Note: the PDK is modified. The flow below ran on ASAP7 with modified .lib files, in which the cells' delays, pin capacitances and power were randomly rescaled. The results are therefore not those of the original ASAP7. The other PDK files (.lef, .gds, wire RC) are unchanged.

File: config.mk
export PLATFORM = asap7
export DESIGN_NAME = mux_scan_ctrl
export DESIGN_NICKNAME = d
export VERILOG_FILES = /design/src/rtl/mux_scan_ctrl.sv
export SDC_FILE = /design/constraint.sdc
export NUM_CORES = 1
export LEC_CHECK = 0
export ABC_AREA = 1
export BUFFER_PORTS_ARGS = -buffer_cell BUFx2_ASAP7_75t_R
export CAP_MARGIN = 15
export CORE_UTILIZATION = 50
export CORNER = TC
export DETAILED_ROUTE_END_ITERATION = 10
export PLACE_DENSITY = 0.82
export RECOVER_POWER = 100
export SLEW_MARGIN = 30
export SYNTH_ARGS = -nofsm -noshare
export SYNTH_HDL_FRONTEND = slang
export SYNTH_SLANG_ARGS = --single-unit
export TC_NLDM_LIB_FILES = /design/modified/asap7sc7p5t_AO_RVT_TT_nldm_211120.lib /design/modified/asap7sc7p5t_INVBUF_RVT_TT_nldm_220122.lib /design/modified/asap7sc7p5t_OA_RVT_TT_nldm_211120.lib /design/modified/asap7sc7p5t_SIMPLE_RVT_TT_nldm_211120.lib /design/modified/asap7sc7p5t_SEQ_RVT_TT_nldm_220123.lib
File: constraint.sdc
# times in ps, capacitances in fF
create_clock -name clk -period 190 [get_ports clk]
set_clock_uncertainty 15 [all_clocks]
set_input_delay 9.5 -clock clk [delete_from_list [all_inputs] [get_ports clk]]
set_output_delay 9.5 -clock clk [all_outputs]
set_load 0.5 [all_outputs]
File: src/rtl/mux_scan_ctrl.sv
// Scan controller stepping a 4:1 mux over enabled channels,
// dwelling per channel before capturing y_in into a result.
module mux_scan_ctrl #(
  parameter int DWELL_W = 4
) (
  input  logic               clk,
  input  logic               rst_n,
  input  logic               start,
  input  logic               abort,
  input  logic [DWELL_W-1:0] dwell,
  input  logic [3:0]         chan_en,
  input  logic               y_in,
  output logic [1:0]         sel,
  output logic               busy,
  output logic               done,
  output logic [3:0]         sample
);

  localparam logic [1:0] IDLE  = 2'd0;
  localparam logic [1:0] DWELL = 2'd1;
  localparam logic [1:0] DONE  = 2'd2;

  logic [1:0]         state;
  logic [DWELL_W-1:0] cnt;
  logic [DWELL_W-1:0] dwell_q;
  logic [3:0]         en_q;
  logic [3:0]         work;

  logic [1:0] first_ch;
  logic       has_next;
  logic [1:0] next_ch;
  logic [3:0] work_cap;

  // Lowest enabled channel of the incoming mask, used at start
  always_comb begin
    first_ch = 2'd0;
    for (int i = 3; i >= 0; i--) begin
      if (chan_en[i]) first_ch = 2'(i);
    end
  end

  // Next enabled channel above the current select, if any
  always_comb begin
    has_next = 1'b0;
    next_ch  = sel;
    for (int i = 3; i >= 0; i--) begin
      if (en_q[i] && (3'(i) > {1'b0, sel})) begin
        has_next = 1'b1;
        next_ch  = 2'(i);
      end
    end
  end

  // Work register with this cycle's capture merged in
  always_comb begin
    work_cap      = work;
    work_cap[sel] = y_in;
  end

  // Pass sequencing: dwell countdown, capture, channel advance
  always_ff @(posedge clk or negedge rst_n) begin
    if (!rst_n) begin
      state   <= IDLE;
      sel     <= 2'd0;
      cnt     <= '0;
      dwell_q <= '0;
      en_q    <= 4'd0;
      work    <= 4'd0;
      sample  <= 4'd0;
    end else begin
      unique case (state)
        IDLE: begin
          if (start) begin
            dwell_q <= dwell;
            en_q    <= chan_en;
            work    <= 4'd0;
            if (chan_en == 4'd0) begin
              sample <= 4'd0;
              state  <= DONE;
            end else begin
              sel   <= first_ch;
              cnt   <= dwell;
              state <= DWELL;
            end
          end
        end
        DWELL: begin
          if (abort) begin
            state <= IDLE;
          end else if (cnt != '0) begin
            cnt <= cnt - 1'b1;
          end else begin
            work <= work_cap;
            if (has_next) begin
              sel <= next_ch;
              cnt <= dwell_q;
            end else begin
              sample <= work_cap;
              state  <= DONE;
            end
          end
        end
        DONE: begin
          state <= IDLE;
        end
        default: begin
          state <= IDLE;
        end
      endcase
    end
  end

  assign busy = (state == DWELL);
  assign done = (state == DONE);

endmodule

File: asap7_excerpts/config.mk
# Excerpt of asap7/config.mk
# A value set with ?= is a default, which the design's own settings replace.
export DONT_USE_CELLS          = *x1p*_ASAP7* *xp*_ASAP7*
export DONT_USE_CELLS          += SDF* ICG*
export IO_PLACER_H             ?= M4
export IO_PLACER_V             ?= M5
export PLACE_DENSITY ?= 0.60
export MIN_ROUTING_LAYER       ?= M2
export MIN_CLK_ROUTING_LAYER   ?= M4
export MAX_ROUTING_LAYER       ?= M7
File: asap7_excerpts/tech.lef
# Excerpt of asap7/lef/asap7_tech_1x_201209.lef
LAYER M1
  TYPE ROUTING ;
  DIRECTION VERTICAL ;
  PITCH 0.036 ;
  WIDTH 0.018 ;
END M1
LAYER M2
  TYPE ROUTING ;
  DIRECTION HORIZONTAL ;
  WIDTH 0.018 ;
  PITCH 0.045 0.036 ;
END M2
LAYER M3
  TYPE ROUTING ;
  DIRECTION VERTICAL ;
  PITCH 0.036 ;
  WIDTH 0.018 ;
END M3
LAYER M4
  TYPE ROUTING ;
  DIRECTION HORIZONTAL ;
  PITCH 0.048 ;
  WIDTH 0.024 ;
END M4
LAYER M5
  TYPE ROUTING ;
  DIRECTION VERTICAL ;
  PITCH 0.048 ;
  WIDTH 0.024 ;
END M5
LAYER M6
  TYPE ROUTING ;
  DIRECTION HORIZONTAL ;
  PITCH 0.064 ;
  WIDTH 0.032 ;
END M6
LAYER M7
  TYPE ROUTING ;
  DIRECTION VERTICAL ;
  PITCH 0.064 ;
  WIDTH 0.032 ;
  TYPE ROUTING ;
  DIRECTION VERTICAL ;
END M7
# Excerpt of asap7/lef/asap7sc7p5t_28_R_1x_220121a.lef
SITE asap7sc7p5t
  CLASS CORE ;
  SIZE 0.054 BY 0.270 ;
END asap7sc7p5t
File: asap7_excerpts/setRC.tcl
# Excerpt of asap7/setRC.tcl
# Resistance in kohm and capacitance in fF, per um of wire. Final timing uses extracted values instead.
set_layer_rc -layer M2 -resistance 4.62311E-02 -capacitance 1.84542E-01
set_layer_rc -layer M3 -resistance 3.63251E-02 -capacitance 1.53955E-01
set_layer_rc -layer M4 -resistance 2.03083E-02 -capacitance 1.89434E-01
set_layer_rc -layer M5 -resistance 1.93005E-02 -capacitance 1.71593E-01
set_layer_rc -layer M6 -resistance 1.18619E-02 -capacitance 1.76146E-01
set_layer_rc -layer M7 -resistance 1.25311E-02 -capacitance 1.47030E-01
set_wire_rc -signal -resistance 3.23151E-02 -capacitance 1.73323E-01
set_wire_rc -clock -resistance 5.13971E-02 -capacitance 1.44549E-01
File: asap7_excerpts/modified/cells.lib
/* Modified .lib (not the original ASAP7 values) */
/* Excerpt of the modified library that the flow read. It holds, for a selection of cell families,
   the type with the most instances after synthesis (run 1). It also covers part of the worst setup
   path after layout (run 1). Some of that path's arcs have their delay table, with only the index
   points near the path's slews and loads. Where several tables fit an arc's edges, the slowest sets
   its delay; tables that set no delay on this path are left out. Further tables are examples, with
   their first few index points only. Units and nominal conditions, the same in each file, are given
   once. Other cells, attributes and tables are omitted. */
/* /design/modified/asap7sc7p5t_AO_RVT_TT_nldm_211120.lib (modified) */
library (asap7sc7p5t_AO_RVT_TT_nldm_211120) {
  delay_model : table_lookup;
  capacitive_load_unit (1,ff);
  leakage_power_unit : "1pW";
  time_unit : "1ps";
  voltage_unit : "1V";
  nom_voltage : 0.7;
  lu_table_template (delay_template_7x7_x1) {
    variable_1 : input_net_transition;
    variable_2 : total_output_net_capacitance;
  }
  cell (AO21x1_ASAP7_75t_R) {
    area : 0.08748;
    leakage_power () {
      value : 194.133;
    }
    pin (Y) {
      direction : output;
      function : "(A1 * A2) + (B)";
      max_capacitance : 46.08;
      timing () {
        related_pin : "A1";
        timing_sense : positive_unate;
        timing_type : combinational;
        cell_rise (delay_template_7x7_x1) {
          index_1 ("5, 10");
          index_2 ("0.72, 1.44, 2.88");
          values ( \
            "19.0162, 22.7486, 29.5307", \
            "20.2798, 24.0104, 30.7863" \
          );
        }
      }
    }
    pin (A1) {
      direction : input;
      capacitance : 0.600507;
    }
    pin (A2) {
      direction : input;
      capacitance : 0.615622;
    }
    pin (B) {
      direction : input;
      capacitance : 0.616396;
    }
  }
}
/* /design/modified/asap7sc7p5t_INVBUF_RVT_TT_nldm_220122.lib (modified) */
library (asap7sc7p5t_INVBUF_RVT_TT_nldm_211120) {
  lu_table_template (delay_template_7x7_x1) {
    variable_1 : input_net_transition;
    variable_2 : total_output_net_capacitance;
  }
  cell (BUFx12f_ASAP7_75t_R) {
    area : 0.26244;
    leakage_power () {
      value : 1072.29;
    }
    pin (Y) {
      direction : output;
      function : "A";
      max_capacitance : 368.64;
    }
    pin (A) {
      direction : input;
      capacitance : 2.74117;
    }
  }
  cell (BUFx6f_ASAP7_75t_R) {
    area : 0.1458;
    pin (Y) {
      direction : output;
      function : "A";
      max_capacitance : 184.32;
      timing () {
        related_pin : "A";
        timing_sense : positive_unate;
        timing_type : combinational;
        cell_rise (delay_template_7x7_x1) {
          index_1 ("40, 80");
          index_2 ("5.76, 11.52, 23.04");
          values ( \
            "22.5683, 26.1269, 32.7496", \
            "28.3064, 31.9269, 38.5582" \
          );
        }
      }
    }
    pin (A) {
      direction : input;
      capacitance : 1.40736;
    }
  }
  cell (INVx1_ASAP7_75t_R) {
    area : 0.04374;
    leakage_power () {
      value : 58.321;
    }
    pin (Y) {
      direction : output;
      function : "!A";
      max_capacitance : 46.08;
    }
    pin (A) {
      direction : input;
      capacitance : 0.539337;
    }
  }
  cell (INVx8_ASAP7_75t_R) {
    area : 0.1458;
    pin (Y) {
      direction : output;
      function : "!A";
      max_capacitance : 368.64;
      timing () {
        related_pin : "A";
        timing_sense : negative_unate;
        timing_type : combinational;
        cell_fall (delay_template_7x7_x1) {
          index_1 ("20, 40");
          index_2 ("5.76, 11.52");
          values ( \
            "10.3449, 13.8596", \
            "13.4948, 18.3731" \
          );
        }
      }
    }
    pin (A) {
      direction : input;
      capacitance : 4.0112;
    }
  }
}
/* /design/modified/asap7sc7p5t_OA_RVT_TT_nldm_211120.lib (modified) */
library (asap7sc7p5t_OA_RVT_TT_nldm_211120) {
  lu_table_template (delay_template_7x7_x1) {
    variable_1 : input_net_transition;
    variable_2 : total_output_net_capacitance;
  }
  power_lut_template (power_template_7x7_x1) {
    variable_1 : input_transition_time;
    variable_2 : total_output_net_capacitance;
  }
  cell (OAI21x1_ASAP7_75t_R) {
    area : 0.11664;
    leakage_power () {
      value : 271.765;
    }
    pin (Y) {
      direction : output;
      function : "(!A1 * !A2) + (!B)";
      max_capacitance : 46.08;
      timing () {
        related_pin : "B";
        timing_sense : negative_unate;
        timing_type : combinational;
        when : "(!A1 * A2)";
        cell_rise (delay_template_7x7_x1) {
          index_1 ("10, 20, 40");
          index_2 ("2.88, 5.76, 11.52");
          values ( \
            "9.95578, 14.7403, 24.2396", \
            "13.0284, 17.8266, 27.3204", \
            "17.6419, 23.8435, 33.5608" \
          );
        }
      }
      internal_power () {
        related_pin : "B";
        when : "(!A1 * A2)";
        rise_power (power_template_7x7_x1) {
          index_1 ("5, 10");
          index_2 ("0.72, 1.44, 2.88");
          values ( \
            "0.278813, 0.281808, 0.28662", \
            "0.270692, 0.276115, 0.278087" \
          );
        }
      }
    }
    pin (A1) {
      direction : input;
      capacitance : 1.30151;
    }
    pin (A2) {
      direction : input;
      capacitance : 1.11442;
    }
    pin (B) {
      direction : input;
      capacitance : 1.46331;
    }
  }
}
/* /design/modified/asap7sc7p5t_SIMPLE_RVT_TT_nldm_211120.lib (modified) */
library (asap7sc7p5t_SIMPLE_RVT_TT_nldm_211120) {
  lu_table_template (delay_template_7x7_x1) {
    variable_1 : input_net_transition;
    variable_2 : total_output_net_capacitance;
  }
  power_lut_template (power_template_7x7_x1) {
    variable_1 : input_transition_time;
    variable_2 : total_output_net_capacitance;
  }
  cell (AND3x1_ASAP7_75t_R) {
    area : 0.08748;
    leakage_power () {
      value : 144.087;
    }
    pin (Y) {
      direction : output;
      function : "(A * B * C)";
      max_capacitance : 46.08;
      timing () {
        related_pin : "A";
        timing_sense : positive_unate;
        timing_type : combinational;
        cell_rise (delay_template_7x7_x1) {
          index_1 ("5, 10");
          index_2 ("0.72, 1.44");
          values ( \
            "24.5316, 28.7679", \
            "25.9829, 30.2721" \
          );
        }
      }
    }
    pin (A) {
      direction : input;
      capacitance : 0.748989;
    }
    pin (B) {
      direction : input;
      capacitance : 0.702329;
    }
    pin (C) {
      direction : input;
      capacitance : 0.701408;
    }
  }
  cell (NAND2x1_ASAP7_75t_R) {
    area : 0.08748;
    leakage_power () {
      value : 91.2355;
    }
    pin (Y) {
      direction : output;
      function : "(!A) + (!B)";
      max_capacitance : 46.08;
      internal_power () {
        related_pin : "B";
        rise_power (power_template_7x7_x1) {
          index_1 ("5, 10, 20");
          index_2 ("0.72, 1.44, 2.88");
          values ( \
            "0.14736, 0.153222, 0.15797", \
            "0.141563, 0.146156, 0.151468", \
            "0.135828, 0.139322, 0.144616" \
          );
        }
      }
    }
    pin (A) {
      direction : input;
      capacitance : 1.01989;
    }
    pin (B) {
      direction : input;
      capacitance : 1.02004;
    }
  }
  cell (NAND3x1_ASAP7_75t_R) {
    area : 0.16038;
    pin (Y) {
      direction : output;
      function : "(!A) + (!B) + (!C)";
      max_capacitance : 46.08;
      timing () {
        related_pin : "A";
        timing_sense : negative_unate;
        timing_type : combinational;
        cell_fall (delay_template_7x7_x1) {
          index_1 ("5, 10, 20");
          index_2 ("0.72, 1.44, 2.88");
          values ( \
            "5.25477, 6.82833, 9.88605", \
            "6.38338, 7.93665, 10.9777", \
            "7.911, 9.9657, 13.3477" \
          );
        }
      }
    }
    pin (A) {
      direction : input;
      capacitance : 1.33239;
    }
    pin (B) {
      direction : input;
      capacitance : 1.29814;
    }
    pin (C) {
      direction : input;
      capacitance : 1.24424;
    }
  }
  cell (NOR2x1_ASAP7_75t_R) {
    area : 0.08748;
    leakage_power () {
      value : 168.229;
    }
    pin (Y) {
      direction : output;
      function : "(!A * !B)";
      max_capacitance : 46.08;
      timing () {
        related_pin : "A";
        timing_sense : negative_unate;
        timing_type : combinational;
        cell_rise (delay_template_7x7_x1) {
          index_1 ("5, 10");
          index_2 ("0.72, 1.44, 2.88");
          values ( \
            "8.54645, 11.13, 16.2197", \
            "9.93105, 12.535, 17.6512" \
          );
        }
      }
    }
    pin (A) {
      direction : input;
      capacitance : 1.34182;
    }
    pin (B) {
      direction : input;
      capacitance : 1.36302;
    }
  }
  cell (TIEHIx1_ASAP7_75t_R) {
    area : 0.04374;
    leakage_power () {
      value : 1.2188;
    }
    pin (H) {
      direction : output;
      function : "1";
    }
  }
  cell (XOR2x2_ASAP7_75t_R) {
    area : 0.16038;
    leakage_power () {
      value : 279.975;
    }
    pin (Y) {
      direction : output;
      function : "(A * !B) + (!A * B)";
      max_capacitance : 92.16;
      timing () {
        related_pin : "A";
        timing_sense : positive_unate;
        timing_type : combinational;
        when : "!B";
        cell_rise (delay_template_7x7_x1) {
          index_1 ("5, 10, 20");
          index_2 ("1.44, 2.88");
          values ( \
            "15.4542, 18.0752", \
            "16.2635, 18.8827", \
            "17.7641, 20.3711" \
          );
        }
      }
    }
    pin (A) {
      direction : input;
      capacitance : 1.07738;
    }
    pin (B) {
      direction : input;
      capacitance : 1.13728;
    }
  }
}
/* /design/modified/asap7sc7p5t_SEQ_RVT_TT_nldm_220123.lib (modified) */
library (asap7sc7p5t_SEQ_RVT_TT_nldm_220123) {
  lu_table_template (delay_template_7x7) {
    variable_1 : input_net_transition;
    variable_2 : total_output_net_capacitance;
  }
  power_lut_template (passive_power_template_7x1) {
    variable_1 : input_transition_time;
  }
  cell (DFFASRHQNx1_ASAP7_75t_R) {
    area : 0.37908;
    leakage_power () {
      value : 499.2;
    }
    pin (QN) {
      direction : output;
      function : "IQN";
      max_capacitance : 46.08;
      timing () {
        related_pin : "CLK";
        timing_sense : non_unate;
        timing_type : rising_edge;
        cell_fall (delay_template_7x7) {
          index_1 ("20, 40");
          index_2 ("1.44, 2.88, 5.76");
          values ( \
            "39.8266, 45.5529, 54.0148", \
            "43.3956, 49.1236, 57.5879" \
          );
        }
      }
    }
    pin (CLK) {
      direction : input;
      capacitance : 0.611027;
      internal_power () {
        when : "(!D * !RESETN * !SETN * !QN)";
        rise_power (passive_power_template_7x1) {
          index_1 ("5, 10");
          values ( \
            "0.248323, 0.24562" \
          );
        }
      }
    }
    pin (D) {
      direction : input;
      capacitance : 0.741416;
    }
    pin (RESETN) {
      direction : input;
      capacitance : 0.976523;
    }
    pin (SETN) {
      direction : input;
      capacitance : 1.42487;
    }
    ff (IQN,IQNN) {
      clear : "!SETN";
      clocked_on : "CLK";
      next_state : "!D";
      preset : "!RESETN";
    }
  }
}
The following results are with the modified .lib, not the original.
* The excerpt's cells in the synthesized netlist (run 1)
** Cells by type
- NAND2x1 :: count 32, area 2.799 µm²
- INVx1 :: count 28, area 1.225 µm²
- DFFASRHQNx1 :: count 23, area 8.719 µm²
- NAND3x1 :: count 17, area 2.726 µm²
- OAI21x1 :: count 17, area 1.983 µm²
- AO21x1 :: count 11, area 0.962 µm²
- NOR2x1 :: count 11, area 0.962 µm²
- AND3x1 :: count 5, area 0.437 µm²
- BUFx12f :: count 2, area 0.525 µm²
- XOR2x2 :: count 1, area 0.160 µm²
- BUFx6f :: count 1, area 0.146 µm²
- INVx8 :: count 1, area 0.146 µm²
- TIEHIx1 :: count 1, area 0.044 µm²
- other types (10) :: count 37, area 4.432 µm²
- total :: count 187, area 25.267 µm²

* Cell delays on the worst setup path of the routed design (run 1)
Extracted parasitics: loads include the wires, and delays are computed at the effective capacitance, not at the whole load.
** Start of the path
- Kind :: flip-flop to flip-flop
- Clock arrival at the launching flip-flop :: 42.9 ps
** Arc by arc
- DFFASRHQNx1 :: timing arc CLK->QN, transitions rise->fall, wire delay to the input 0.0 ps, input slew 38.8 ps, fanout 3, load 4.92 fF, arc delay 54.8 ps
- NAND2x2 :: timing arc A->Y, transitions fall->rise, wire delay to the input 0.3 ps, input slew 34.0 ps, fanout 2, load 4.82 fF, arc delay 20.7 ps
- INVx8 :: timing arc A->Y, transitions rise->fall, wire delay to the input 0.3 ps, input slew 24.5 ps, fanout 6, load 7.88 fF, arc delay 12.0 ps
- NAND2x2 :: timing arc A->Y, transitions fall->rise, wire delay to the input 0.8 ps, input slew 14.7 ps, fanout 3, load 4.21 fF, arc delay 14.5 ps
- INVx2 :: timing arc A->Y, transitions rise->fall, wire delay to the input 0.3 ps, input slew 19.5 ps, fanout 1, load 1.52 fF, arc delay 10.0 ps
- OAI21x1 :: timing arc B->Y, transitions fall->rise, wire delay to the input 0.1 ps, input slew 10.5 ps, fanout 3, load 5.61 fF, arc delay 14.3 ps
- BUFx6f :: timing arc A->Y, transitions rise->rise, wire delay to the input 0.3 ps, input slew 46.7 ps, fanout 5, load 10.44 fF, arc delay 26.2 ps
- NAND3x1 :: timing arc A->Y, transitions rise->fall, wire delay to the input 0.6 ps, input slew 17.7 ps, fanout 1, load 1.94 fF, arc delay 10.6 ps
- NAND2x2 :: timing arc A->Y, transitions fall->rise, wire delay to the input 0.1 ps, input slew 14.2 ps, fanout 1, load 0.96 fF, arc delay 9.4 ps
** At the end point
- Arrival :: 218.3 ps
- Data required time :: 208.1 ps
- Slack :: -10.2 ps

The following results are with the modified .lib, not the original.
==> results by group, run 1 <==
Logic synthesis
  • Sequential element share of the synthesized area: 0.345
  • Synth Cell Area: 25.3 µm²
  • Adder-cell area share of the yosys netlist: 0
  • Mean area per synthesized cell: 0.135 µm²
  • Synthesis-stage register bit count: 23
  • Compound-Gate Fraction of Synth Area: 0.163
  • Largest family of logic cells by synthesized area: simple AND/OR/NAND/NOR gates
  • Post-synthesis simple-gate area fraction: 0.372
  • Syn. warnings: 1
  • Post-synthesis xor/xnor area fraction: 0.00635
  • Post-synthesis instance total: 187
  • Library cells used by synthesis: 23

STA
  • Final hold vios: 0
  • Finish-stage setup viols: 17
  • Max Slew Vio Count: 0
  • Tightest Pin Transition: 105 ps
  • Tmin final: 200 ps
  • Fmax: 5.00 GHz
  • Setup ws final: -10.2 ps
  • Final Cycle Share: 1.05
  • Relative slew slack: 0.672
  • Unrepaired setup endpoints after global routing: true
  • Setup TNS: -122 ps
  • Hold WS: 2.40 ps

Place
  • Post-detail-place hpwl: 348 µm
  • GP Congestion: 0.548
  • Pre-CTS WS: -6.13 ps
  • Placed Area: 30.9 µm²
  • Placed instance count: 300
  • Port Buffer Count: 20

Worst setup path
  • Crit Path Class: flop to flop
  • Reg2Reg Setup Slack: -10 ps
  • Crit path max fanout: 6
  • Worst Path Arrival: 218 ps
  • WP data required: 208 ps
  • Startpoint types: flop
  • Worst setup EP type: flop

Power
  • Max VDD drop: 0.00706 V
  • Power Density: 33300 nW/µm²
  • P_sw: 0.609 mW
  • Part of the power in combinational logic: 0.689
  • Internal Pwr Total: 0.508 mW
  • Sw Share: 0.545
  • Flop pwr share: 0.251
  • Leakage: 32.3 nW
  • Clock share of power: 0.060

GRT
  • Largest net degree at the start of global routing: 24
  • Vias in the first global route: 1721
  • Total GRT Usage: 0.0732
  • GRT Residual Overflow: 0
  • First-pass GRT wire length: 750 µm

Min path
  • Worst min path class: input port to flop

CTS
  • TritonCTS clock tree: done
  • CTS clk-pin slew, worst paths: 40 ps
  • Clock Tree Buf Depth: 2
  • Clock Sinks: 23
  • Num CTS Buffers: 3
  • Max H-tree Level: 1
  • Clock Latency Late Sink: 44 ps
  • CTS Root Cell: BUFx2

Die
  • Row count: 26
  • Starting density of the core: 0.509
  • Die W: 9.11 µm
  • Die area: 83.0 µm²
  • CORE AREA: 49.7 µm²
  • # IOs: 21
  • Die height: 9.11 µm

Cells and area
  • P&R area growth vs syn: 32.7%
  • Total inserted antenna cells: 0
  • Final #Nets: 291
  • Final Cell Area: 33.5 µm²
  • Finished Layout Cells: 329
  • Proportion of layout cells with a drive suffix above 1: 0.404

Drt
  • DRC viols: 0
  • DR pass1 iterations: 2
  • Final ANT Viol Nets: 0
  • DR WL/cell: 1.33 µm
  • Initial detailed-routing violation count: 41
  • Vias/cell: 5.46
  • WL final: 438 µm
  • Vias: 1796

Flow run
  • Max-Cap Viols: 0

Run status
  • Failing checks: setup timing
  • Status: complete, but fails checks
power groups by stage:
stage	sequential [mW]	combinational (mW)	clock [mW]
after global placement	0.285	0.714	0
after CTS	0.281	0.755	0.0682
after detailed placement	0.286	0.724	0
final	0.281	0.770	0.0667
after global routing	0.285	0.809	0.0721
after floorplan	0.284	0.583	0
per-layer routing:
metal / track usage / part of all wire / vias up / wire, µm
M2: 0.161 / 0.35 / 968 / 155
M4: 0.00976 / 0.078 / 19 / 34
M5: 0.0301 / 0.050 / 0 / 22
M3: 0.153 / 0.52 / 76 / 226
M1: - / - / 733 / -
M6: 0 / 0 / 0 / 0
M7: 0 / 0 / - / 0
area by class of cell:
cell class	instances	area (µm²)
clock buffer	4	0.292
fill	252	16.1
inverter	35	1.81
sequential	23	8.72
tie	23	1.01
timing repair buffer	71	6.12
tap	52	1.52
multi-input combinational	121	14.1
state kept, by name, indices dropped and copies added, names as in the netlist:
signal,cells
work,4
state,2
sample,4
en_q,3
sel,2
cnt,4
dwell_q,4
placed cells by master, fill, tap and decap left out, drive strengths merged:
cell       Yosys  layout
AND3           5       5
AO21          12      12
AOI21          4       4
BUF            7      75
DFFASRHQN     23      23
INV           35      35
NAND2         47      47
NAND3         18      18
NOR2          11      11
OA21           6       6
OAI21         17      17
TIEHI          1      23
XOR2           1       1
worst paths after layout:
check	start	to	depth (start not counted)
setup / recovery	state[1]	sample[1]	8
min in group asynchronous	rst_n	cnt[3]	4
hold reg to reg	sample[0]	sample[0]	3
hold / removal	chan_en[0]	sel[0]	7
max in group asynchronous	rst_n	work[3]	4
setup reg to reg	state[1]	sample[1]	8
critical path, stage by stage, from the launching register on:
cell	delay, ps
DFFASRHQNx1	55
NAND2x2	21
INVx8	12
NAND2x2	14
INVx2	10
OAI21x1	14
BUFx6f	26
NAND3x1	11
NAND2x2	9
per-stage QoR:
step / power, mW / utilization
floorplan: 0.867 / -
global placement: 1.00 / 0.623
detailed placement: 1.01 / 0.623
CTS: 1.10 / 0.666
global route: 1.17 / 0.675
finish: 1.12 / 0.675
what timing repair did:
item / 4_1_cts / 5_1_grt
gates cloned: 0 / 0
pin swaps: 4 / 13
hold endpoints to repair: 37 / 0
endpoints found under the setup margin: 16 / 18
setup buffers: 5 / 4
hold buffers: 16 / 0
gates resized for setup: 2 / 3
kinds of logic (layout without fill, tap and decap cells):
family / count (synthesis) / in the layout
other cells: 1 / 23
simple gates: 81 / 81
xor+xnor: 1 / 1
compound gates: 39 / 39
buf+inv: 42 / 110
flops: 23 / 23
synth_stat cells, drive strengths merged:
cell / count / area (µm²)
AND3: 5 / 0.437
AO21: 12 / 1.06
AOI21: 4 / 0.467
BUF: 7 / 1.04
DFFASRHQN: 23 / 8.72
INV: 35 / 1.78
NAND2: 47 / 4.99
NAND3: 18 / 3.02
NOR2: 11 / 0.962
OA21: 6 / 0.612
OAI21: 17 / 1.98
TIEHI: 1 / 0.0437
XOR2: 1 / 0.160
Note: power is estimated with default switching activity, not from simulation.
==> run 2, diff against run 1 <==
Settings changed: ABC_CLOCK_PERIOD_IN_PS set to 190, BUFFER_PORTS_ARGS -buffer_cell BUFx2_ASAP7_75t_R to not set, CTS_CLUSTER_SIZE set to 28, DONT_BUFFER_PORTS set to 1, PLACE_DENSITY 0.82 to 0.78.
The following results are with the modified .lib, not the original.
==> results by group, run 2 (synthesized netlist as in run 1, its figures left out) <==
Worst setup path
  • WP data required: 207 ps
  • Crit path max-delay cell type: DFFASRHQNx1
  • Reg2Reg Setup Slack: -7 ps
  • Startpoint types: flop
  • CP dominant cell by count: NAND2x2
  • Reg2reg end: sample[2]
  • CP top delay family: buffers and inverters
  • Worst path cell trace: INVx4 -> NAND2x2 -> INVx8 -> NAND2x2 -> INVx2 -> OAI21x1 -> BUFx6f -> NAND3x1 -> NAND2x2
  • Reg2reg start: state[0]
  • Worst Path Arrival: 214 ps
  • Worst Path Buf+Inv: 4
  • Crit path max fanout: 5
  • Crit Path Class: flop to flop
  • Max incr delay on CP: 51 ps
  • Register-to-Register Path Depth: 9
  • Worst setup EP type: flop

Cells and area
  • Final #Nets: 276
  • Proportion of layout cells with a drive suffix above 1: 0.374
  • Total inserted antenna cells: 0
  • Commonest cells after routing, fill and taps aside: BUFx2 (35), NAND2x1 (28), INVx1 (27)
  • P&R area growth vs syn: 27.1%
  • Commonest non-fill, non-tap cell in the layout: BUFx2
  • Final Cell Area: 32.1 µm²
  • Fill cells: 253
  • Finished Layout Cells: 314

Run status
  • Failing checks: setup timing
  • Status: complete, but fails checks

STA
  • Relative slew slack: 0.648
  • Unrepaired setup endpoints after global routing: true
  • Setup ws final: -7.15 ps
  • Finish-stage setup viols: 16
  • Setup TNS: -76.9 ps
  • Tmin final: 197 ps
  • Final hold vios: 0
  • Hold WS: 0.947 ps
  • Max Slew Vio Count: 0
  • Tightest Pin Transition: 113 ps
  • Final Cycle Share: 1.04
  • Fmax: 5.07 GHz

Power
  • Leakage: 29.8 nW
  • Tot Pwr: 1.07 mW
  • Max VDD drop: 0.00636 V
  • Power Density: 33300 nW/µm²

GRT
  • Total GRT Usage: 0.0708
  • GRT Residual Overflow: 0
  • Vias in the first global route: 1659
  • First-pass GRT wire length: 737 µm
  • Largest net degree at the start of global routing: 24

CTS
  • Max H-tree Level: 1
  • Clock Tree Buf Depth: 2
  • Clock Sinks: 23
  • CTS Root Cell: BUFx2
  • CTS clk-pin slew, worst paths: 41 ps
  • Num CTS Buffers: 3
  • Clock Latency Late Sink: 44 ps
  • TritonCTS clock tree: done

Flow run
  • Max-Cap Viols: 0

Place
  • Placed instance count: 277
  • Placed Area: 29.1 µm²
  • Port Buffer Count: 0
  • Post-detail-place hpwl: 317 µm
  • GP Congestion: 0.543

Die
  • Die W: 9.11 µm
  • Die area: 83.0 µm²
  • Row count: 26
  • CORE AREA: 49.7 µm²
  • Starting density of the core: 0.509
  • # IOs: 21
  • Die height: 9.11 µm

Drt
  • Vias/cell: 5.58
  • DR WL/cell: 1.35 µm
  • Initial detailed-routing violation count: 15
  • Final ANT Viol Nets: 0
  • DR WL M3: 206 µm
  • WL final: 425 µm
  • DR pass1 iterations: 2
  • DRC viols: 0
  • WL M4: 34 µm
  • Wl on M2: 168 µm
  • Vias: 1752

Min path
  • Worst min path class: input port to asynchronous set/reset pin
run 2: cell types whose count changed in the layout (fill, tap and decap cells not counted), sizes merged:
cell  change
BUF      -15
run 2: what timing repair did:
| action | 4_1_cts | 5_1_grt |
|---|---|---|
| pin swaps | 18 | 2 |
| gates resized for setup | 3 | 2 |
| hold endpoints to repair | 46 | 0 |
| setup buffers | 5 | 1 |
| hold buffers | 30 | 0 |
| endpoints found under the setup margin | 15 | 21 |
run 2: worst max path at each step:
stage               cells past startpoint        end  slack, ps      from
floorplan                              10     sel[0]        -22  state[0]
global placement                        9     cnt[0]         -5  state[0]
detailed placement                      9     cnt[0]         -5  state[0]
CTS                                     9  sample[2]         -6  state[0]
global route                            9  sample[0]        -11  state[0]
finish                                  9  sample[2]         -7  state[0]
run 2: final cells by class:
class,count,area (µm²),area share
flip-flops and latches,23,8.72,0.272
clock buffers,4,0.292,0.00908
inverters,35,1.79,0.0559
tie cells,23,1.01,0.0313
repair buffers,56,4.71,0.147
well taps,52,1.52,0.0472
multi-input cells,121,14.1,0.438
run 2: where the power goes:
group	total, mW	internal (mW)	switching [mW]
clock	0.0663	0.0135	0.0529
sequential	0.282	0.225	0.0568
combinational	0.722	0.241	0.480
run 2: metrics by stage:
stage	util	setup slack, ps
detailed placement	0.586	-5.48
CTS	0.647	-5.55
floorplan	-	-21.6
finish	0.647	-7.15
global route	0.647	-10.9
global placement	0.586	-4.75
run 2: layer usage:
metal / vias up / track usage / share of wire
M7: - / 0 / 0
M6: 0 / 0 / 0
M5: 0 / 0.0215 / 0.033
M4: 14 / 0.0185 / 0.080
M3: 67 / 0.137 / 0.48
M2: 967 / 0.169 / 0.40
M1: 704 / - / -
run 2: worst reg2reg max path, delay by kind of cell, from the launching register on:
family                 cells  stage delay [ps]
flip-flops                 1               51
buffers and inverters      4               58
AND/OR/NAND/NOR            4               48
AO/OA/AOI/OAI              1               13
==> run 3, diff against run 2 <==
Settings changed: ABC_CLOCK_PERIOD_IN_PS 190 to 210, PLACE_DENSITY 0.78 to 0.76, REMOVE_ABC_BUFFERS set to 1.
Clock period 190 ps to 210 ps, I/O delays scaled along.
The following results are with the modified .lib, not the original.
==> results by group, run 3 (synthesized netlist as in run 1, its figures left out) <==
Drt
  • DR pass1 iterations: 3
  • DR WL M3: 223 µm
  • Wl on M2: 161 µm
  • DR WL/cell: 1.39 µm
  • DRC viols: 0
  • WL M4: 36 µm
  • Final ANT Viol Nets: 0
  • Vias: 1761
  • WL final: 430 µm
  • Initial detailed-routing violation count: 39
  • Vias/cell: 5.68

Cells and area
  • Proportion of layout cells with a drive suffix above 1: 0.345
  • Fill cells: 303
  • Final #Nets: 272
  • P&R area growth vs syn: 23.1%
  • Footprint of the multi-input gates: 13.8 µm²
  • Finished Core Util: 0.627
  • Sequential cell area: 8.72 µm²
  • Commonest non-fill, non-tap cell in the layout: BUFx2
  • Total inserted antenna cells: 0
  • Commonest cells after routing, fill and taps aside: BUFx2 (39), NAND2x1 (31), INVx1 (28)

Power
  • Tot Pwr: 0.931 mW
  • Max VDD drop: 0.00673 V
  • Power Density: 29900 nW/µm²
  • Leakage: 27.9 nW

CTS
  • Num CTS Buffers: 3
  • CTS clk-pin slew, worst paths: 43 ps
  • Clock Tree Buf Depth: 2
  • Clock Latency Late Sink: 46 ps
  • CTS Root Cell: BUFx2
  • Clock Sinks: 23
  • TritonCTS clock tree: done
  • Max H-tree Level: 1

STA
  • Final hold vios: 6
  • Setup ws final: 2.00 ps
  • Finish-stage setup viols: 0
  • Hold WS: -0.850 ps
  • Relative slew slack: 0.674
  • Max Slew Vio Count: 0
  • Tightest Pin Transition: 104 ps
  • Final Cycle Share: 0.990
  • Fmax: 4.81 GHz
  • Tmin final: 208 ps
  • Unrepaired setup endpoints after global routing: true

Worst setup path
  • Worst setup EP type: flop
  • Reg2Reg Setup Slack: 2 ps
  • Crit path max-delay cell type: DFFASRHQNx1
  • WP data required: 230 ps
  • Startpoint types: flop
  • Crit path max fanout: 7
  • Worst path cell trace: INVx4 -> NAND2x2 -> INVx8 -> NAND2x2 -> INVx2 -> OAI21x1 -> BUFx3 -> NAND3x1 -> NAND2x2
  • Reg2reg end: sample[3]
  • CP dominant cell by count: NAND2x2
  • Register-to-Register Path Depth: 9
  • Worst Path Arrival: 228 ps
  • Crit Path Class: flop to flop
  • Max incr delay on CP: 52 ps
  • Reg2reg start: state[0]

Place
  • Port Buffer Count: 0
  • GP Congestion: 0.517
  • Post-detail-place hpwl: 319 µm
  • Pre-CTS WS: 0.682 ps

Run status
  • Failing checks: hold timing
  • Status: complete, but fails checks

Die
  • Row count: 26
  • Die area: 83.0 µm²
  • Starting density of the core: 0.509
  • Die height: 9.11 µm
  • Die W: 9.11 µm
  • # IOs: 21
  • CORE AREA: 49.7 µm²

GRT
  • Vias in the first global route: 1648
  • Largest net degree at the start of global routing: 24
  • Total GRT Usage: 0.0692
  • GRT Residual Overflow: 0
  • First-pass GRT wire length: 712 µm

Min path
  • Worst min path class: input port to asynchronous set/reset pin

Flow run
  • Max-Cap Viols: 0
## run 3: timing repair
item,4_1_cts,5_1_grt
hold buffers,34,2
setup buffers,1,2
pin swaps,1,3
hold endpoints to repair,46,2
endpoints found under the setup margin,9,10
cloned,1,0
gates resized for setup,1,1
## run 3: layer usage
layer / up-vias / part of all wire / GRT usage
M2: 965 / 0.37 / 0.158
M6: 0 / 0 / 0
M1: 697 / - / -
M7: - / 0 / 0
M5: 0 / 0.023 / 0.0156
M4: 13 / 0.084 / 0.0139
M3: 86 / 0.52 / 0.146
## run 3: worst max path at each step
stage / start / end / slack (ps) / depth (start not counted)
3_5_place_dp: state[0] / sample[2] / 0.7 / 9
6_report: state[0] / sample[3] / 2 / 9
5_1_grt: state[0] / sample[0] / -3 / 9
2_1_floorplan: state[1] / cnt[0] / -26 / 7
3_3_place_gp: state[0] / sample[3] / 2 / 9
4_1_cts: state[0] / sample[2] / 0.4 / 9
## run 3: critical path, delay by kind of cell (launching register included)
family / cells / cell delay, ps
AOI/OAI and AO/OA: 1 / 12
buffers and inverters: 4 / 64
DFF: 1 / 52
and+or+nand+nor: 4 / 53
## run 3: through the flow
step                cells  setup TNS [ps]  instance area (µm²)
floorplan             202            -163                 25.2
global placement      266               0                 27.8
detailed placement    266               0                 27.8
CTS                   306               0                 30.7
global route          310           -7.74                 31.1
finish                310               0                 31.1
## run 3: cell type report
type	count	share of cell area
Tie cell	23	0.0323
Timing Repair inverter	1	0.00281
Tap cell	52	0.0487
Sequential cell	23	0.280
Clock inverter	1	0.00281
Inverter	35	0.0572
Clock buffer	3	0.00703
Timing Repair Buffer	51	0.127
Multi-Input combinational cell	121	0.442
## run 3: power by group
| group | total, mW | internal [mW] | leakage, nW | switching [mW] |
|---|---|---|---|---|
| logic | 0.616 | 0.193 | 20.7 | 0.423 |
| clock network | 0.0619 | 0.0109 | 0.385 | 0.0510 |
| registers | 0.253 | 0.203 | 6.82 | 0.0497 |
